$ cat src/rtl/reaction_pkg.sv
// rtl/reaction_pkg.sv - shared types and constants for the reaction timer
package reaction_pkg;

  typedef enum logic [2:0] {
    ST_IDLE,
    ST_WAIT,
    ST_RUN,
    ST_DONE,
    ST_FOUL
  } state_t;

  localparam logic [3:0] BCD_NINE = 4'd9;

  // Fibonacci taps 16,14,13,11 as a mask over lfsr[15:0]
  localparam logic [15:0] LFSR_TAPS = 16'hB400;

  function automatic logic [15:0] lfsr_next(input logic [15:0] v);
    return {v[14:0], ^(v & LFSR_TAPS)};
  endfunction

  function automatic logic [3:0] bcd_inc(input logic [3:0] d);
    return (d == BCD_NINE) ? 4'd0 : d + 4'd1;
  endfunction

endpackage

$ cat src/rtl/bcd4_counter.sv
// rtl/bcd4_counter.sv - four-digit BCD ripple counter saturating at 9999
module bcd4_counter
  import reaction_pkg::*;
(
  input  logic       i_clk,
  input  logic       i_rst,
  input  logic       i_clr,
  input  logic       i_set9,
  input  logic       i_inc,
  output logic [3:0] o_d0,
  output logic [3:0] o_d1,
  output logic [3:0] o_d2,
  output logic [3:0] o_d3,
  output logic       o_sat
);

  logic [3:0][3:0] r_d;
  logic [3:0]      w_nine;

  // per-digit "is nine" flags drive both the ripple carry and saturation
  always_comb begin
    for (int i = 0; i < 4; i++) begin
      w_nine[i] = (r_d[i] == BCD_NINE);
    end
  end

  assign o_sat = &w_nine;
  assign o_d0  = r_d[0];
  assign o_d1  = r_d[1];
  assign o_d2  = r_d[2];
  assign o_d3  = r_d[3];

  // clear beats force-to-nines beats increment; increments stop at 9999
  always_ff @(posedge i_clk or posedge i_rst) begin
    if (i_rst) begin
      r_d <= '0;
    end else if (i_clr) begin
      r_d <= '0;
    end else if (i_set9) begin
      r_d <= {4{BCD_NINE}};
    end else if (i_inc && !o_sat) begin
      r_d[0] <= bcd_inc(r_d[0]);
      if (w_nine[0])    r_d[1] <= bcd_inc(r_d[1]);
      if (&w_nine[1:0]) r_d[2] <= bcd_inc(r_d[2]);
      if (&w_nine[2:0]) r_d[3] <= bcd_inc(r_d[3]);
    end
  end

endmodule

$ cat src/rtl/reaction_timer.sv
// rtl/reaction_timer.sv - reaction-time trial controller feeding HighScore
module reaction_timer
  import reaction_pkg::*;
#(
  parameter int          DELAY_MIN_MS    = 1000,
  parameter int          DELAY_SPAN_BITS = 12,
  parameter logic [15:0] LFSR_SEED       = 16'hACE1
) (
  input  logic       i_clk,
  input  logic       i_rst,
  input  logic       i_tick_ms,
  input  logic       i_start_btn,
  input  logic       i_stop_btn,
  output logic [3:0] o_digit0,
  output logic [3:0] o_digit1,
  output logic [3:0] o_digit2,
  output logic [3:0] o_digit3,
  output logic       o_idle,
  output logic       o_go_led,
  output logic       o_foul
);

  localparam int WAIT_W = $clog2(DELAY_MIN_MS + 2**DELAY_SPAN_BITS);

  state_t            r_state;
  logic [15:0]       r_lfsr;
  logic [WAIT_W-1:0] r_wait_cnt;
  logic              r_idle;
  logic              r_go_led;
  logic              r_foul;

  logic [WAIT_W-1:0] w_wait_load;
  logic              w_arm;
  logic              w_set9;
  logic              w_inc;
  logic              w_sat;

  assign w_wait_load = WAIT_W'(DELAY_MIN_MS) + WAIT_W'(r_lfsr[DELAY_SPAN_BITS-1:0]);

  // a new trial may only be armed from a resting state
  assign w_arm  = i_start_btn && (r_state == ST_IDLE || r_state == ST_DONE || r_state == ST_FOUL);
  assign w_set9 = (r_state == ST_WAIT) && i_stop_btn;
  // a stop in the same cycle as a tick wins, so the latched time is the pre-stop count
  assign w_inc  = (r_state == ST_RUN) && i_tick_ms && !i_stop_btn && !w_sat;

  bcd4_counter u_count (
    .i_clk  (i_clk),
    .i_rst  (i_rst),
    .i_clr  (w_arm),
    .i_set9 (w_set9),
    .i_inc  (w_inc),
    .o_d0   (o_digit0),
    .o_d1   (o_digit1),
    .o_d2   (o_digit2),
    .o_d3   (o_digit3),
    .o_sat  (w_sat)
  );

  // free-running hold-off randomiser, advances every clock regardless of state
  always_ff @(posedge i_clk or posedge i_rst) begin
    if (i_rst) r_lfsr <= LFSR_SEED;
    else       r_lfsr <= lfsr_next(r_lfsr);
  end

  // trial sequencer: hold-off countdown, run, result/foul with registered flags
  always_ff @(posedge i_clk or posedge i_rst) begin
    if (i_rst) begin
      r_state    <= ST_IDLE;
      r_wait_cnt <= '0;
      r_idle     <= 1'b0;
      r_go_led   <= 1'b0;
      r_foul     <= 1'b0;
    end else begin
      case (r_state)
        ST_IDLE, ST_DONE, ST_FOUL: begin
          if (i_start_btn) begin
            r_state    <= ST_WAIT;
            r_wait_cnt <= w_wait_load;
            r_idle     <= 1'b0;
            r_foul     <= 1'b0;
          end
        end
        ST_WAIT: begin
          if (i_stop_btn) begin
            r_state <= ST_FOUL;
            r_foul  <= 1'b1;
          end else if (i_tick_ms) begin
            if (r_wait_cnt <= WAIT_W'(1)) begin
              r_state  <= ST_RUN;
              r_go_led <= 1'b1;
            end else begin
              r_wait_cnt <= r_wait_cnt - WAIT_W'(1);
            end
          end
        end
        ST_RUN: begin
          // a saturated count is a timeout even if stop arrives now
          if (w_sat) begin
            r_state  <= ST_FOUL;
            r_foul   <= 1'b1;
            r_go_led <= 1'b0;
          end else if (i_stop_btn) begin
            r_state  <= ST_DONE;
            r_idle   <= 1'b1;
            r_go_led <= 1'b0;
          end
        end
        default: begin
          r_state  <= ST_IDLE;
          r_idle   <= 1'b0;
          r_go_led <= 1'b0;
          r_foul   <= 1'b0;
        end
      endcase
    end
  end

  assign o_idle   = r_idle;
  assign o_go_led = r_go_led;
  assign o_foul   = r_foul;

endmodule

$ cat config.mk
export PLATFORM = ihp-sg13g2
export DESIGN_NAME = reaction_timer
export DESIGN_NICKNAME = d
export VERILOG_FILES = /design/src/rtl/reaction_pkg.sv /design/src/rtl/bcd4_counter.sv /design/src/rtl/reaction_timer.sv
export SDC_FILE = /design/constraint.sdc
export NUM_CORES = 1
export LEC_CHECK = 0
export BUFFER_PORTS_ARGS = -buffer_cell sg13g2_buf_2
export CAP_MARGIN = 30
export CORE_ASPECT_RATIO = 0.6
export CORE_MARGIN = 20
export CORE_UTILIZATION = 45
export CTS_CLUSTER_SIZE = 4
export DETAILED_ROUTE_END_ITERATION = 7
export GPL_ROUTABILITY_DRIVEN = 0
export HOLD_SLACK_MARGIN = 0.06
export PLACE_DENSITY = 0.75
export SLEW_MARGIN = 20
export SYNTH_ARGS = -nofsm -noshare
export SYNTH_HDL_FRONTEND = slang
export SYNTH_SLANG_ARGS = --single-unit
$ cat constraint.sdc
create_clock -name i_clk -period 3.34 [get_ports i_clk]
set_input_delay 0.668 -clock i_clk [delete_from_list [all_inputs] [get_ports i_clk]]
set_output_delay 0.668 -clock i_clk [all_outputs]
set_load 0.03 [all_outputs]
==> flow_summary.ini <==
[synth]
synth_cell_types = 31
syn_area_mm2 = 0.00485
seq_area_frac_synth = 0.515
ys_ff_latch = 51
synth_warnings = 1
synth_nets = 302
synth_top_flop_cell = dfrbpq_1
synth_cells = 297
syn_avg_cell_area_um2 = 16.3

[sta]
drv_slew = 0
finClkSkew_ns = 0.0124
min_period_ns = 1.55
final-hold-violation-count = 0
whs_ns = 0.228
max-slew-margin-rel = 0.857
min_period_over_period = 0.463
worst_slew_pin_slew_ns = 0.360
rsz0062_at_grt = false
fmax_ghz = 0.646
drv_fanout = 0
setup_violations = 0
tns_ns = 0

[grt]
grt_start_max_net_pins = 9
grt_first_pass_wirelength_um = 13600
metal3_usage = 0.107
antenna_found_initial = 0
use_metal2 = 0.120
grt_use_metal4 = 0.000225
grt_usage = 0.0566
first_global_vias = 2317
overflow = 0
grt.busiest_layer = Metal2

[min_path]
hold_end = r_lfsr[3]
hold_class = flip-flop to flip-flop
hold_start = r_lfsr[2]
holdPathStages = 0

[clock_tree]
clk_latency_ns = 0.24
clk_pin_slew_ns = 0.06
hold_buffers = 0
cts.sinks = 51
cts_max_level = 3
cts_made_buffers = 9
root_buffer = buf_4
cts_setup_buffers = 0
cts_buffer_depth = 2
cts_tree = done
cts_resized = 0

[detailed_routing]
final_antenna_net_count = 0
route.detailed.drc = 0
avgViaCountPerCell = 6.31
post_drt_wl_per_cell_um = 24.3
routed-via-count = 2159
wl_um = 8320
drt_iter0_drc = 103
dr.pass1.iters = 4

[worst_setup_path]
worst-r2r-cell-count = 8
rrSetupSlack_ns = 1.87
cp_max_fo = 7
crit_arrival_ns = 1.68
start_kind = input port
crit_type = input port to flip-flop
crit_chain = buf_2, nand2b_2, nor3_1, a21oi_1, buf_1, or2_1, a22oi_1, inv_1
r2r_end = r_wait_cnt[6]
worstSetupPathDepth = 8
critical-path-max-stage-delay_ns = 0.23
end_kind = flip-flop
worstReg2RegStart = r_state[0]
cpLargestDelayFamily = simple AND/OR/NAND/NOR gates
worstPathRequired_ns = 3.47
cpMaxStageDelayCell = a21oi_1
cp_num_buf_inv = 3

[finish]
final_common_cell = dfrbpq_1
fillers = 578
nets = 344
area_growth_pct = 7.86
layout_common_cells = dfrbpq_1, o21ai_1, inv_1, a21oi_1, nor2_1
multi_input_area_mm2 = 0.00211
regArea_mm2 = 0.00250
drive_gt1_frac = 0.114
num_antenna_cells = 0

[job]
maxCapViolCount = 0

[power_and_ir_drop]
vdd_drop_max_mv = 3.30
netSwitchingFraction = 0.304
power_density_mw_per_mm2 = 372
p_clk_frac = 0.121
power.internal_uw = 1350
finalPower_uw = 1940
p_switching_uw = 591
comb_power_share = 0.306
power_frac_seq = 0.573
power_leakage_uw = 0.327

[run_status]
status = complete, no violations

[placement]
io_buffers = 23
dpl.hpwl_um = 6520

[floorplan]
rows = 20
dieArea_mm2 = 0.0209
die_w_um = 174
start_util = 0.481
die_y_um = 120
tap_cells = 0
core_region_area_mm2 = 0.0101
ios = 24
==> metrics by stage <==
step / cell area, um2 / setup slack [ns] / util / std cells
after floorplan: 4850 / 1.57 / - / 297
after CTS: 5230 / 1.81 / 0.518 / 342
after detailed placement: 5070 / 1.56 / 0.503 / 328
final: 5230 / 1.79 / 0.518 / 342
after global routing: 5230 / 1.74 / 0.518 / 342
after global placement: 5070 / 1.59 / 0.503 / 328
==> per-layer routing <==
layer | wire (um) | vias to the layer above | share of wire
Metal5 | 0 | - | 0
Metal4 | 138 | 0 | 0.017
Metal2 | 3700 | 989 | 0.44
Metal1 | - | 1142 | -
Metal3 | 4480 | 28 | 0.54
==> flip-flops by register name, summed over array words and instances (netlist names) <==
register / count
r_lfsr: 16
r_wait_cnt: 13
u_count.o_d0: 4
u_count.o_d1: 4
u_count.o_d2: 4
u_count.o_d3: 4
r_state: 3
o_foul: 1
o_go_led: 1
o_idle: 1
==> power groups by stage <==
stage	Sequential (uW)	Combinational [uW]	Clock [uW]
after global placement	1120	583	0
after CTS	1110	594	241
after global routing	1130	666	263
after floorplan	1140	409	0
final	1110	594	235
after detailed placement	1120	593	0
==> logic make-up (layout without fill, tap and decap cells) <==
family,Yosys count,count (layout),synth area share
muxes,3,3,0.0112
buffers and inverters,33,78,0.0502
xor gates and xnor gates,17,17,0.0509
and+or+nand+nor,120,120,0.227
DFF,51,51,0.515
AOI/OAI and AO/OA,73,73,0.146
==> final cells by class <==
class	count	share of cell area
inverter	22	0.0229
multi-input combinational	213	0.403
sequential	51	0.478
timing repair buffer	42	0.0663
clock buffer	9	0.0250
clock inverter	5	0.00520
==> worst max path at each step <==
stage / to / slack, ns / startpoint
floorplan: o_foul / 1.57 / i_rst
global placement: u_count.o_d3[3] / 1.59 / i_stop_btn
detailed placement: r_wait_cnt[6] / 1.56 / i_stop_btn
CTS: u_count.o_d3[3] / 1.81 / i_stop_btn
global route: u_count.o_d3[3] / 1.74 / i_stop_btn
finish: r_wait_cnt[6] / 1.79 / i_stop_btn
==> synthesized netlist by cell type (3+ instances only) <==
cell | instances | area share
nor2_1 | 25 | 0.037
nand3b_1 | 4 | 0.010
a22oi_1 | 8 | 0.018
nor3_1 | 7 | 0.013
and4_1 | 3 | 0.0090
xnor2_1 | 9 | 0.027
dfrbpq_1 | 51 | 0.52
a21oi_1 | 26 | 0.049
a21o_1 | 5 | 0.013
nor2b_1 | 10 | 0.019
o21ai_1 | 32 | 0.060
nand4_1 | 7 | 0.016
nor3_2 | 3 | 0.010
nand3_1 | 11 | 0.021
and2_1 | 7 | 0.013
mux2_1 | 3 | 0.011
nand2_1 | 20 | 0.030
buf_2 | 6 | 0.011
xor2_1 | 8 | 0.024
nand2b_1 | 7 | 0.013
inv_1 | 22 | 0.025
or2_1 | 8 | 0.015
buf_1 | 3 | 0.0045
Power figures use the tool's default switching activity.
